[src/rtl/led_seq_pkg.sv]
// Shared types and default widths for the LED pattern sequencer.
package led_seq_pkg;

    localparam int LED_W = 3;
    localparam int DUR_W = 8;

    typedef enum logic [1:0] {
        IDLE,
        LOAD,
        RUN
    } state_t;

    typedef struct packed {
        logic [LED_W-1:0] pattern;
        logic [DUR_W-1:0] duration;
    } seq_entry_t;

endpackage

[src/rtl/led_sequencer_tick_prescaler.sv]
// Free-running divider producing a one-cycle tick every TICK_DIV enabled cycles.
module tick_prescaler #(
    parameter int TICK_DIV = 4
) (
    input  logic clk,
    input  logic resetn,
    input  logic clr,
    input  logic en,
    output logic tick
);

    localparam int             CW   = $clog2(TICK_DIV);
    localparam logic [CW-1:0]  LAST = CW'(TICK_DIV - 1);

    logic [CW-1:0] cnt_q;

    always_ff @(posedge clk or negedge resetn) begin
        if (!resetn) begin
            cnt_q <= '0;
        end else if (clr) begin
            cnt_q <= '0;
        end else if (en) begin
            cnt_q <= (cnt_q == LAST) ? '0 : cnt_q + CW'(1);
        end
    end

    assign tick = en && !clr && (cnt_q == LAST);

endmodule

[src/rtl/led_sequencer.sv]
// Plays a host-loaded table of (pattern, duration) steps onto the LED GPIO bank,
// once or looped, with start/stop control.
module led_sequencer
    import led_seq_pkg::*;
#(
    parameter int TICK_DIV   = 1_200_000,
    parameter int DEPTH      = 16,
    parameter int DUR_W      = led_seq_pkg::DUR_W,
    parameter int ACTIVE_LOW = 1
) (
    input  logic                       clk,
    input  logic                       resetn,
    input  logic                       cfg_valid,
    output logic                       cfg_ready,
    input  logic [$clog2(DEPTH)-1:0]   cfg_addr,
    input  logic [LED_W-1:0]           cfg_pattern,
    input  logic [DUR_W-1:0]           cfg_duration,
    input  logic [$clog2(DEPTH):0]     seq_len,
    input  logic                       loop_en,
    input  logic                       start,
    input  logic                       stop,
    output logic                       busy,
    output logic                       done,
    output logic [$clog2(DEPTH)-1:0]   step_idx,
    output logic [LED_W-1:0]           gpio
);

    localparam int AW = $clog2(DEPTH);
    localparam int LW = AW + 1;

    seq_entry_t         table_q [DEPTH];

    state_t             state_q;
    logic [LED_W-1:0]   led_q;
    logic [DUR_W-1:0]   dur_q;
    logic [DUR_W-1:0]   tcnt_q;
    logic [AW-1:0]      idx_q;
    logic [LW-1:0]      len_q;
    logic               lp_q;
    logic               done_q;
    logic               ready_q;

    logic               tick;
    logic [DUR_W-1:0]   dur_last;
    logic               step_end;
    logic               last_step;
    logic [LW-1:0]      len_d;

    // NOTE: the table has no reset; its contents are undefined until the host loads it.
    always_ff @(posedge clk) begin
        if (cfg_valid && ready_q) begin
            table_q[cfg_addr] <= '{pattern: cfg_pattern, duration: cfg_duration};
        end
    end

    tick_prescaler #(
        .TICK_DIV (TICK_DIV)
    ) u_prescaler (
        .clk    (clk),
        .resetn (resetn),
        .clr    (state_q == LOAD),
        .en     (state_q == RUN),
        .tick   (tick)
    );

    // A zero duration behaves as one tick, so the final tick index is max(dur,1)-1.
    always_comb begin
        dur_last  = (dur_q == '0) ? '0 : dur_q - DUR_W'(1);
        step_end  = (state_q == RUN) && tick && (tcnt_q == dur_last);
        last_step = (({1'b0, idx_q} + LW'(1)) == len_q);
        len_d     = (seq_len > LW'(DEPTH)) ? LW'(DEPTH) : seq_len;
    end

    // NOTE: all sequential state uses non-blocking assignments; later assignments in
    // the block (the stop override) take priority over the state-case updates.
    always_ff @(posedge clk or negedge resetn) begin
        if (!resetn) begin
            state_q <= IDLE;
            led_q   <= '0;
            dur_q   <= '0;
            tcnt_q  <= '0;
            idx_q   <= '0;
            len_q   <= '0;
            lp_q    <= 1'b0;
            done_q  <= 1'b0;
            ready_q <= 1'b0;
        end else begin
            done_q <= 1'b0;
            case (state_q)
                IDLE: begin
                    led_q   <= '0;
                    idx_q   <= '0;
                    ready_q <= 1'b1;
                    if (start && !stop && (seq_len != '0)) begin
                        len_q   <= len_d;
                        lp_q    <= loop_en;
                        state_q <= LOAD;
                        ready_q <= 1'b0;
                    end
                end
                LOAD: begin
                    led_q   <= table_q[idx_q].pattern;
                    dur_q   <= table_q[idx_q].duration;
                    tcnt_q  <= '0;
                    state_q <= RUN;
                end
                RUN: begin
                    if (tick) begin
                        tcnt_q <= tcnt_q + DUR_W'(1);
                    end
                    if (step_end) begin
                        if (!last_step) begin
                            idx_q   <= idx_q + AW'(1);
                            state_q <= LOAD;
                        end else if (lp_q) begin
                            idx_q   <= '0;
                            state_q <= LOAD;
                        end else begin
                            idx_q   <= '0;
                            done_q  <= 1'b1;
                            ready_q <= 1'b1;
                            state_q <= IDLE;
                        end
                    end
                end
                default: begin
                    state_q <= IDLE;
                end
            endcase

            if (stop && (state_q != IDLE)) begin
                state_q <= IDLE;
                led_q   <= '0;
                idx_q   <= '0;
                done_q  <= 1'b0;
                ready_q <= 1'b1;
            end
        end
    end

    assign cfg_ready = ready_q;
    assign busy      = (state_q != IDLE);
    assign done      = done_q;
    assign step_idx  = idx_q;
    assign gpio      = (ACTIVE_LOW != 0) ? ~led_q : led_q;

endmodule
[config.mk]
export PLATFORM = asap7
export DESIGN_NAME = led_sequencer
export DESIGN_NICKNAME = d
export VERILOG_FILES = /design/src/rtl/led_seq_pkg.sv /design/src/rtl/led_sequencer_tick_prescaler.sv /design/src/rtl/led_sequencer.sv
export SDC_FILE = /design/constraint.sdc
export NUM_CORES = 1
export LEC_CHECK = 0
export ABC_AREA = 1
export BUFFER_PORTS_ARGS = -buffer_cell BUFx2_ASAP7_75t_R
export CAP_MARGIN = 20
export CORE_MARGIN = 3
export CORE_UTILIZATION = 56
export CORNER = BC
export DETAILED_ROUTE_END_ITERATION = 8
export PLACE_DENSITY = 0.76
export SYNTH_ARGS = -nofsm -noshare
export SYNTH_HDL_FRONTEND = slang
export SYNTH_SLANG_ARGS = --single-unit
[constraint.sdc]
# times in ps, capacitances in fF
create_clock -name clk -period 220 [get_ports clk]
set_input_delay 11 -clock clk [delete_from_list [all_inputs] [get_ports clk]]
set_output_delay 11 -clock clk [all_outputs]
set_load 2 [all_outputs]
==> results of run 1 <==
-- synth_stat cells (all sizes together), types with 3 or more instances --
master     number  share of area [%]
AND2           17               0.88
AND3           23                1.2
AO21          186                9.6
AO22            8               0.62
AO221          27                2.3
AO32            9               0.62
AOI21          20                1.4
AOI221          5               0.60
BUF            79                3.6
DFFASRHQN      54                 12
DFFHQN        176                 30
INV           173                4.5
NAND2         165                8.7
NAND3          15                1.5
NOR2          147                7.8
NOR3            3               0.28
OA21          155                9.4
OA211           5               0.35
OA22            3               0.26
OAI21          18                1.2
XNOR2           4               0.38
XOR2           15                1.4
-- registers in the layout, indices dropped and copies added, names as in the netlist --
name	cells
table_q	176
u_prescaler.cnt_q	21
dur_q	8
tcnt_q	8
len_q	5
step_idx	4
led_q	3
state_q	2
cfg_ready	1
done	1
lp_q	1
-- cell usage in the layout, fill, tap and decap left out, types with 4 or more instances in the layout --
cell | Yosys | routed
AO221x1 | 27 | 27
NAND2x1 | 160 | 158
NOR2x1 | 143 | 140
BUFx6f | 2 | 26
AOI221x1 | 5 | 5
AO22x1 | 8 | 8
XNOR2x2 | 4 | 4
AOI21x1 | 20 | 20
BUFx12f | 0 | 5
INVx1 | 171 | 167
BUFx2 | 71 | 143
OA211x2 | 5 | 5
AND3x1 | 23 | 22
NAND3x1 | 14 | 13
NOR2x2 | 4 | 7
BUFx4 | 2 | 4
TIEHIx1 | 1 | 54
DFFASRHQNx1 | 54 | 54
INVx2 | 2 | 4
AO32x1 | 9 | 9
OA21x2 | 155 | 155
AO21x1 | 186 | 186
BUFx3 | 3 | 92
NAND2x2 | 5 | 7
XOR2x2 | 14 | 14
BUFx4f | 1 | 12
BUFx8 | 0 | 24
AND2x2 | 17 | 16
OAI21x1 | 18 | 18
DFFHQNx1 | 176 | 176
-- how the worst min path moves through the flow --
stage                          from                        to  slack (ps)  cells past startpoint
finish              cfg_duration[4]   table_q[2][4]$_DFFE_PP_           3                      6
CTS                     cfg_addr[3]  table_q[2][10]$_DFFE_PP_         0.6                      5
global placement         seq_len[2]      len_q[2]$_DFFE_PN0P_          26                      2
global route        cfg_duration[4]   table_q[0][4]$_DFFE_PP_         0.5                      5
detailed placement       seq_len[2]      len_q[2]$_DFFE_PN0P_          27                      2
floorplan                    resetn     cfg_ready$_DFFE_PN0P_          -6                      0
-- layout make-up --
cell class	instances	area (sq um)
Multi-Input combinational cell	838	84.0
Timing Repair Buffer	263	23.5
Fill cell	1452	95.5
Tap cell	126	3.67
Tie cell	54	2.36
Clock buffer	43	6.05
Clock inverter	2	0.160
Sequential cell	230	71.8
Inverter	173	7.73
-- routing by layer --
| metal | vias to the layer above | wire length (um) | track usage, % |
|---|---|---|---|
| M7 | - | 0 | 0 |
| M6 | 0 | 0 | 0 |
| M5 | 0 | 78 | 1.23 |
| M4 | 73 | 439 | 1.76 |
| M3 | 711 | 1760 | 16.2 |
| M2 | 6766 | 1390 | 19.0 |
| M1 | 4797 | - | - |
-- power breakdown --
group | total, mW | switching, mW | internal (mW)
Sequential | 2.65 | 0.296 | 2.35
Combinational | 2.32 | 1.05 | 1.27
Clock | 1.24 | 0.565 | 0.671
-- through the flow --
stage / utilization [%] / power [mW] / setup slack (ps) / hold slack [ps]
final: 67.6 / 6.21 / -18.9 / 3.14
after global routing: 67.6 / 6.39 / -24.3 / 0.495
after CTS: 67.3 / 6.19 / -16.0 / 0.635
after detailed placement: 61.8 / 4.82 / -23.0 / 26.8
after global placement: 61.8 / 4.80 / -19.4 / 25.5
after floorplan: - / 4.46 / -25.3 / -5.90
-- repair_timing --
action	CTS	global route
endpoints found under the hold margin	233	0
setup buffers	13	4
endpoints found under the setup margin	19	26
resized for setup	25	17
gates cloned	3	1
hold buffers	102	0
pin swaps	23	17
-- cell families (layout without fill, tap and decap cells) --
logic type | count (synthesis) | after routing | synth area share [%]
XOR/XNOR | 19 | 19 | 1.81
buffers and inverters | 252 | 481 | 8.08
AO/OA/AOI/OAI | 439 | 439 | 26.7
other | 1 | 54 | 0.0259
flip-flops | 230 | 230 | 42.5
AND/OR/NAND/NOR | 380 | 380 | 20.9
-- worst register-to-register path: cells and delay by family (launching register included) --
family	cells	stage delay (ps)
buffers and inverters	2	37
AO/OA/AOI/OAI	1	14
flip-flops	1	49
XOR/XNOR	2	49
AND/OR/NAND/NOR	7	76
==> results.py, run 1 <==
metrics = {
    "final_layout": {
        "layout-drive-gt1-share_pct": 33.1,
        "design_area_sq_um": 199,
        "syn_to_final_growth_pct": 18.0,
        "num_antenna_cells": 0,
        "fin_nets": 1613,
        "fin_cells": 1729,
    },
    "job": {
        "maxCapViolCount": 0,
    },
    "sta": {
        "worstMarginPinSlew_ps": 115,
        "tns_ps": -85.0,
        "fin_crit_sh_pct": 109,
        "setup_slack_ps": -18.9,
        "setup_viol": 7,
        "rsz0062_at_grt": "true",
        "finClkSkew_ps": 7.59,
        "hold_viol": 0,
        "slew_violations": 0,
        "fin_crit_ps": 239,
        "relSlewSlack_pct": 64.2,
        "max_freq_mhz": 4190,
    },
    "clock_network": {
        "cts_made_buffers": 27,
        "clk_latency_ps": 76,
        "cts.sinks": 230,
        "htreeDepth": 1,
        "cts.reportedPaths.clkPinSlew_ps": 12,
        "clockBufferDepth": 3,
        "cts_root_buf": "BUFx4",
        "cts_tree": "done",
    },
    "setup_path": {
        "cp-startpoint": "dur_q[1]$_DFFE_PN0P_",
        "crit_buf_inv": 2,
        "reg2reg_depth": 12,
        "start_kind": "flop",
        "cp_cell_sequence": "NAND2x2 -> BUFx6f -> NOR2x2 -> XOR2x2 -> NAND2x2 -> XOR2x1 -> NOR2x2 -> NAND2x2 -> OAI21x1 -> BUFx3 -> NAND3x1 -> NAND2x1",
        "critPathRequiredTime_ps": 279,
        "worst-endpoint-arrival_ps": 298,
        "path_depth": 12,
        "slowest_delay_ps": 49,
        "crit_top_cell": "NAND2x2",
        "r2r_end": "step_idx[2]$_DFFE_PN0P_",
        "rrSetupSlack_ps": -19,
        "critPathCaptureType": "flop",
        "critical_path_class": "reg -> reg",
        "slowest_stage": "DFFASRHQNx1",
        "r2r-start": "dur_q[1]$_DFFE_PN0P_",
        "crit_family": "simple AND/OR/NAND/NOR gates",
        "crit_end": "step_idx[2]$_DFFE_PN0P_",
        "critPathMaxFanout": 4,
    },
    "placed_design": {
        "place_congestion": 0.563,
        "dp_hpwl_um": 2390,
        "port_buffers": 35,
        "place_area_sq_um": 182,
        "place_inst": 1562,
    },
    "status": {
        "violations": "setup timing",
        "status": "complete, but fails checks",
    },
    "global_route": {
        "grt_max_degree": 30,
        "grt_pass1_wl_um": 5680,
        "grt_pass1_vias": 11144,
        "globalRouteOverflowTotal": 0,
        "grt_usage_pct": 7.92,
    },
    "floorplan": {
        "pin_count": 36,
        "coreArea_sq_um": 295,
        "die_h_um": 23.4,
        "rows": 63,
        "die-area_sq_um": 546,
        "initial_utilization_pct": 57.3,
        "die_x_um": 23.4,
    },
    "drt": {
        "drt-total-wl_um": 3670,
        "via_per_inst": 7.14,
        "first_pass_iters": 4,
        "antenna_left": 0,
        "wl_per_cell_um": 2.12,
        "drt-initial-drc-count": 249,
        "drc": 0,
        "vias": 12347,
    },
    "yosys": {
        "yosysWarnings": 1,
        "seq_area_frac_synth_pct": 42.5,
        "netlist-cell-type-count": 40,
        "ys_ff_latch": 230,
        "synth_area_sq_um": 169,
        "syn_avg_cell_area_sq_um": 0.128,
        "synthArstFlopShare_pct": 23.5,
        "ys.flop_type": "DFFHQNx1",
        "synthCells": 1321,
    },
    "power": {
        "ir_worst_vdd_mv": 9.31,
        "powerDensity_mw_per_mm2": 31100,
        "power_leakage_nw": 125,
    },
    "hold_path": {
        "hp-class": "in -> reg",
    },
}
(Power assumes the default switching activity.)
==> inputs of run 2 (changes only) <==
--- a/config.mk
+++ b/config.mk
@@ -5,7 +5,7 @@
 export SDC_FILE = /design/constraint.sdc
 export NUM_CORES = 1
 export LEC_CHECK = 0
-export ABC_AREA = 1
+export ABC_AREA = 0
 export BUFFER_PORTS_ARGS = -buffer_cell BUFx2_ASAP7_75t_R
 export CAP_MARGIN = 20
 export CORE_MARGIN = 3
==> results.py, run 2 <==
metrics = {
    "status": {
        "violations": "setup timing",
        "status": "complete, but fails checks",
    },
    "setup_path": {
        "critical_path_class": "reg -> reg",
        "path_depth": 8,
        "start_kind": "flop",
        "worst-endpoint-arrival_ps": 316,
        "crit_family": "simple AND/OR/NAND/NOR gates",
        "slowest_stage": "DFFASRHQNx1",
        "cp_cell_sequence": "OR4x2 -> BUFx3 -> OR4x2 -> OR3x1 -> NOR2x1 -> AND5x2 -> OA211x2 -> OA21x2",
        "critPathMaxFanout": 8,
        "critPathCaptureType": "flop",
        "crit_buf_inv": 1,
        "slowest_delay_ps": 43,
        "critPathRequiredTime_ps": 279,
        "reg2reg_depth": 8,
        "crit_top_cell": "OR4x2",
    },
    "drt": {
        "drt-total-wl_um": 3470,
        "m2Wirelength_um": 1300,
        "vias": 12323,
        "first_pass_iters": 3,
        "drt-initial-drc-count": 288,
        "m4_length_um": 327,
        "wl_per_cell_um": 2.02,
        "via_per_inst": 7.16,
        "m3_length_um": 1750,
        "drc": 0,
        "antenna_left": 0,
        "top_layer": "M5",
    },
    "floorplan": {
        "die_x_um": 23.3,
        "initial_utilization_pct": 57.2,
        "die_h_um": 23.3,
        "die-area_sq_um": 543,
        "coreArea_sq_um": 293,
        "rows": 63,
        "pin_count": 36,
    },
    "yosys": {
        "ys.flop_type": "DFFHQNx1",
        "synth.area.top_cells": "DFFHQNx1, DFFASRHQNx1, AO21x1",
        "syn_avg_cell_area_sq_um": 0.127,
        "yosysWarnings": 1,
        "seq_area_frac_synth_pct": 42.8,
        "netlist-cell-type-count": 36,
        "ys_top_cells_by_count": "AO21x1, DFFHQNx1, NOR2x1",
        "ys_ff_latch": 230,
        "synth_top_area_share_pct": 30.6,
        "synth_area_sq_um": 168,
        "synthCells": 1321,
        "yosysMostFrequentCell": "AO21x1",
        "yosysTopAreaCell": "DFFHQNx1",
        "synthArstFlopShare_pct": 23.5,
    },
    "sta": {
        "worstMarginPinSlew_ps": 183,
        "setup_viol": 24,
        "finClkSkew_ps": 5.58,
        "rsz0062_at_grt": "true",
        "fin_crit_sh_pct": 117,
        "max_freq_mhz": 3900,
        "slew_violations": 0,
        "hold_viol": 0,
        "setup_slack_ps": -36.6,
        "hold_ws_ps": 3.28,
        "relSlewSlack_pct": 42.9,
        "fin_crit_ps": 257,
    },
    "final_layout": {
        "design_area_sq_um": 199,
        "multi_input_area_sq_um": 84.2,
        "syn_to_final_growth_pct": 18.8,
        "layout_common_cells": "AO21x1, DFFHQNx1, NOR2x1",
        "final_common_cell": "AO21x1",
        "layout.area.seq_sq_um": 71.8,
        "top_register": "table_q",
        "fillerInstances": 1484,
        "largest_reg_flops": 176,
        "reg_top3": "table_q: 176 flops, u_prescaler.cnt_q: 21 flops",
        "layout-drive-gt1-share_pct": 35.3,
        "fin_nets": 1600,
        "num_antenna_cells": 0,
    },
    "placed_design": {
        "dp_hpwl_um": 2280,
        "place_area_sq_um": 181,
        "port_buffers": 35,
        "place_congestion": 0.544,
    },
    "global_route": {
        "grt_pass1_vias": 11128,
        "grt_max_degree": 55,
        "grt_usage_pct": 7.48,
        "globalRouteOverflowTotal": 0,
        "grt_pass1_wl_um": 5450,
    },
    "clock_network": {
        "cts_tree": "done",
        "cts_made_buffers": 27,
        "cts.sinks": 230,
        "cts_root_buf": "BUFx4",
        "htreeDepth": 1,
        "clockBufferDepth": 3,
        "clk_latency_ps": 75,
        "cts.reportedPaths.clkPinSlew_ps": 13,
    },
    "job": {
        "maxCapViolCount": 0,
    },
    "power": {
        "powerDensity_mw_per_mm2": 28000,
        "ir_worst_vdd_mv": 12.3,
        "power_leakage_nw": 134,
    },
    "hold_path": {
        "hp-class": "in -> async",
    },
}
[run 2: cell count changes after synthesis, sizes merged, moves of 41 or more]
cell   previous run  this run
AND2             17        58
INV             173       122
NAND2           165       123
OA21            155        89
OA211             5        66
OR3               2        61
[run 2: worst paths after layout]
check / endpoint / start / slack, ps
max: cfg_ready$_DFFE_PN0P_ / u_prescaler.cnt_q[3]$_DFFE_PN0P_ / -37
min: u_prescaler.cnt_q[18]$_DFFE_PN0P_ / resetn / 3
max reg2reg: cfg_ready$_DFFE_PN0P_ / u_prescaler.cnt_q[3]$_DFFE_PN0P_ / -37
min reg2reg: table_q[2][7]$_DFFE_PP_ / table_q[2][7]$_DFFE_PP_ / 45
max in group asynchronous: dur_q[3]$_DFFE_PN0P_ / resetn / 175
min in group clk: table_q[12][1]$_DFFE_PP_ / cfg_duration[1] / 5
[run 2: final cells by class]
class,count,share of cell area (%)
clock buffers,44,3.08
repair buffers,263,12.5
well taps,126,1.85
multi-input cells,876,42.3
flip-flops and latches,230,36.1
inverters,122,2.77
clock inverters,5,0.169
tie cells,54,1.19
[run 2: cell families (layout without fill, tap and decap cells)]
logic type / count (synthesis) / after routing / synth area share (%)
buf+inv: 214 / 434 / 7.21
xor+xnor: 15 / 15 / 1.44
simple gates: 473 / 473 / 25.3
compound gates: 388 / 388 / 23.2
other cells: 1 / 54 / 0.0261
flops: 230 / 230 / 42.8
[run 2: power breakdown]
part	internal [mW]	switching, mW	total, mW
registers	2.20	0.339	2.54
clock network	0.681	0.572	1.25
logic	1.09	0.676	1.77
total	3.98	1.59	5.57
[run 2: timing repair]
action,CTS,global route
setup buffers,9,7
hold endpoints to repair,247,0
pin swaps,25,27
cloned,5,4
setup endpoints to repair,32,40
hold buffers,93,0
gates resized for setup,36,26
[run 2: routing by layer]
| layer | vias to the layer above | track usage, % |
|---|---|---|
| M4 | 70 | 1.36 |
| M5 | 0 | 1.40 |
| M2 | 6713 | 17.0 |
| M3 | 666 | 16.1 |
| M6 | 0 | 0 |
| M7 | - | 0 |
| M1 | 4874 | - |
[run 2: metrics by stage]
stage	cells	TNS, ps	util (%)	power (mW)	setup WS [ps]
floorplan	1374	-405	-	4.00	-60.6
global placement	1553	-230	61.6	4.23	-33.3
detailed placement	1553	-276	61.6	4.25	-36.0
CTS	1709	-454	67.2	5.56	-35.6
global route	1720	-610	67.9	5.73	-41.5
finish	1720	-456	67.9	5.57	-36.6
[run 2: tightest hold or removal path: stages]
cell and delay, ps:
BUFx2 10, BUFx2 12, BUFx2 12, BUFx2 64
==> inputs of run 3 (changes only) <==
--- a/config.mk
+++ b/config.mk
@@ -13,6 +13,7 @@
 export CORNER = BC
 export DETAILED_ROUTE_END_ITERATION = 8
 export PLACE_DENSITY = 0.76
+export SKIP_CTS_REPAIR_TIMING = 1
 export SYNTH_ARGS = -nofsm -noshare
 export SYNTH_HDL_FRONTEND = slang
 export SYNTH_SLANG_ARGS = --single-unit
==> results.py, run 3 (synthesized netlist as in run 2, its figures left out) <==
metrics = {
    "status": {
        "status": "complete, but fails checks",
        "violations": "setup timing",
    },
    "drt": {
        "via_per_inst": 7.13,
        "wl_per_cell_um": 2.01,
        "vias": 12267,
        "drc": 0,
        "drt-total-wl_um": 3450,
        "drt-initial-drc-count": 247,
        "first_pass_iters": 4,
        "antenna_left": 0,
    },
    "clock_network": {
        "cts.reportedPaths.clkPinSlew_ps": 13,
        "cts_made_buffers": 27,
        "clockBufferDepth": 3,
        "htreeDepth": 1,
        "cts.sinks": 230,
        "cts_root_buf": "BUFx4",
        "cts_tree": "done",
        "clk_latency_ps": 75,
    },
    "sta": {
        "setup_slack_ps": -28.9,
        "max_freq_mhz": 4020,
        "slew_violations": 0,
        "fin_crit_ps": 249,
        "relSlewSlack_pct": 42.3,
        "hold_viol": 0,
        "fin_crit_sh_pct": 113,
        "setup_viol": 32,
        "finClkSkew_ps": 6.13,
        "rsz0062_at_grt": "true",
        "worstMarginPinSlew_ps": 185,
    },
    "power": {
        "p_comb_share_pct": 31.8,
        "power_leakage_nw": 133,
        "swShare_pct": 28.5,
        "total_power_mw": 5.58,
        "switchingPower_mw": 1.59,
        "p_seq_share_pct": 45.7,
        "p_int_mw": 3.99,
        "p_clk_share_pct": 22.5,
        "ir_worst_vdd_mv": 12.4,
        "powerDensity_mw_per_mm2": 28000,
    },
    "final_layout": {
        "final_common_cell": "AO21x1",
        "num_antenna_cells": 0,
        "fin_cells": 1720,
        "top_register": "table_q",
        "syn_to_final_growth_pct": 18.7,
        "fillerInstances": 1486,
        "layout_common_cells": "AO21x1, DFFHQNx1, NOR2x1",
        "layout-drive-gt1-share_pct": 35.8,
        "reg_top3": "table_q: 176 flops, u_prescaler.cnt_q: 21 flops",
        "fin_nets": 1600,
        "largest_reg_flops": 176,
    },
    "setup_path": {
        "worst-endpoint-arrival_ps": 308,
        "cp_cell_sequence": "BUFx3 -> XNOR2x2 -> XNOR2x2 -> OR4x1 -> AOI221x1 -> AND5x2 -> OA211x2 -> OA21x2",
        "start_kind": "flop",
        "critPathRequiredTime_ps": 279,
        "crit_family": "simple AND/OR/NAND/NOR gates",
        "critPathMaxFanout": 8,
        "slowest_stage": "DFFASRHQNx1",
        "critPathCaptureType": "flop",
        "slowest_delay_ps": 46,
        "crit_buf_inv": 1,
        "critical_path_class": "reg -> reg",
        "crit_top_cell": "XNOR2x2",
    },
    "floorplan": {
        "initial_utilization_pct": 57.2,
        "rows": 63,
        "die_x_um": 23.3,
        "pin_count": 36,
        "die_h_um": 23.3,
        "die-area_sq_um": 543,
        "coreArea_sq_um": 293,
    },
    "global_route": {
        "globalRouteOverflowTotal": 0,
        "grt_pass1_wl_um": 5150,
        "grt_max_degree": 55,
        "grt_usage_pct": 7.07,
        "grt_pass1_vias": 10520,
    },
    "placed_design": {
        "place_inst": 1553,
        "port_buffers": 35,
        "pre_cts_slack_ps": -36.0,
        "dp_hpwl_um": 2280,
        "place_congestion": 0.544,
    },
    "hold_path": {
        "hp-class": "in -> reg",
    },
    "job": {
        "maxCapViolCount": 0,
    },
}
==> run 3: cell count changes in the layout (fill, tap and decap cells not counted), moves of 2 or more <==
cell,delta
NAND2x2,+7
BUFx3,+2
BUFx4f,-2
AND2x4,-3
NAND2x1,-7
BUFx6f,-2
AND2x2,+3
INVx5,+2
BUFx2,+2
==> run 3: cell type report <==
type	instances	area [sq um]	share of cell area, %
tie	54	2.36	1.19
multi-input combinational	876	84.6	42.5
timing repair buffer	263	24.6	12.4
clock buffer	44	6.12	3.08
clock inverter	5	0.335	0.169
inverter	122	5.51	2.77
sequential	230	71.8	36.1
tap	126	3.67	1.85
==> run 3: power groups by stage <==
| stage | Clock (mW) | Sequential [mW] | Combinational, mW |
|---|---|---|---|
| after floorplan | 0 | 2.58 | 1.42 |
| after global placement | 0 | 2.58 | 1.65 |
| after detailed placement | 0 | 2.58 | 1.67 |
| after CTS | 1.26 | 2.54 | 1.68 |
| after global routing | 1.31 | 2.57 | 1.86 |
| final | 1.25 | 2.55 | 1.78 |
==> run 3: stage by stage <==
| step | hold slack, ps | utilization [%] | setup TNS [ps] | area [sq um] |
|---|---|---|---|---|
| final | 3.12 | 67.9 | -431 | 199 |
| after CTS | -54.0 | 63.8 | -410 | 187 |
| after global placement | 24.5 | 61.6 | -230 | 181 |
| after global routing | 1.06 | 67.9 | -586 | 199 |
| after floorplan | -5.90 | - | -405 | 170 |
| after detailed placement | 24.8 | 61.6 | -276 | 181 |
==> run 3: final timing paths <==
path	start	endpoint	slack, ps	depth (start not counted)
max in group asynchronous	resetn	dur_q[3]$_DFFE_PN0P_	163	5
worst min register to register	table_q[2][7]$_DFFE_PP_	table_q[2][7]$_DFFE_PP_	45	2
worst max-delay path	dur_q[1]$_DFFE_PN0P_	cfg_ready$_DFFE_PN0P_	-29	8
min in group asynchronous	resetn	u_prescaler.cnt_q[18]$_DFFE_PN0P_	14	5
worst max register to register	dur_q[1]$_DFFE_PN0P_	cfg_ready$_DFFE_PN0P_	-29	8
worst min-delay path	cfg_addr[2]	table_q[15][9]$_DFFE_PP_	3	5
==> run 3: worst reg2reg max path: cells and delay by family, from the launching register on <==
kind	cells	stage delay (ps)
compound gates	3	58
xor+xnor	2	45
buf+inv	1	19
flops	1	46
simple gates	2	67
==> run 3: routing by layer <==
metal  routed length (um)  GRT usage, %  vias up
M1                      -             -     4874
M6                      0             0        0
M5                     97          1.31        0
M2                   1300          16.4     6739
M3                   1750          14.9      585
M4                    311          1.44       69
M7                      0             0        -
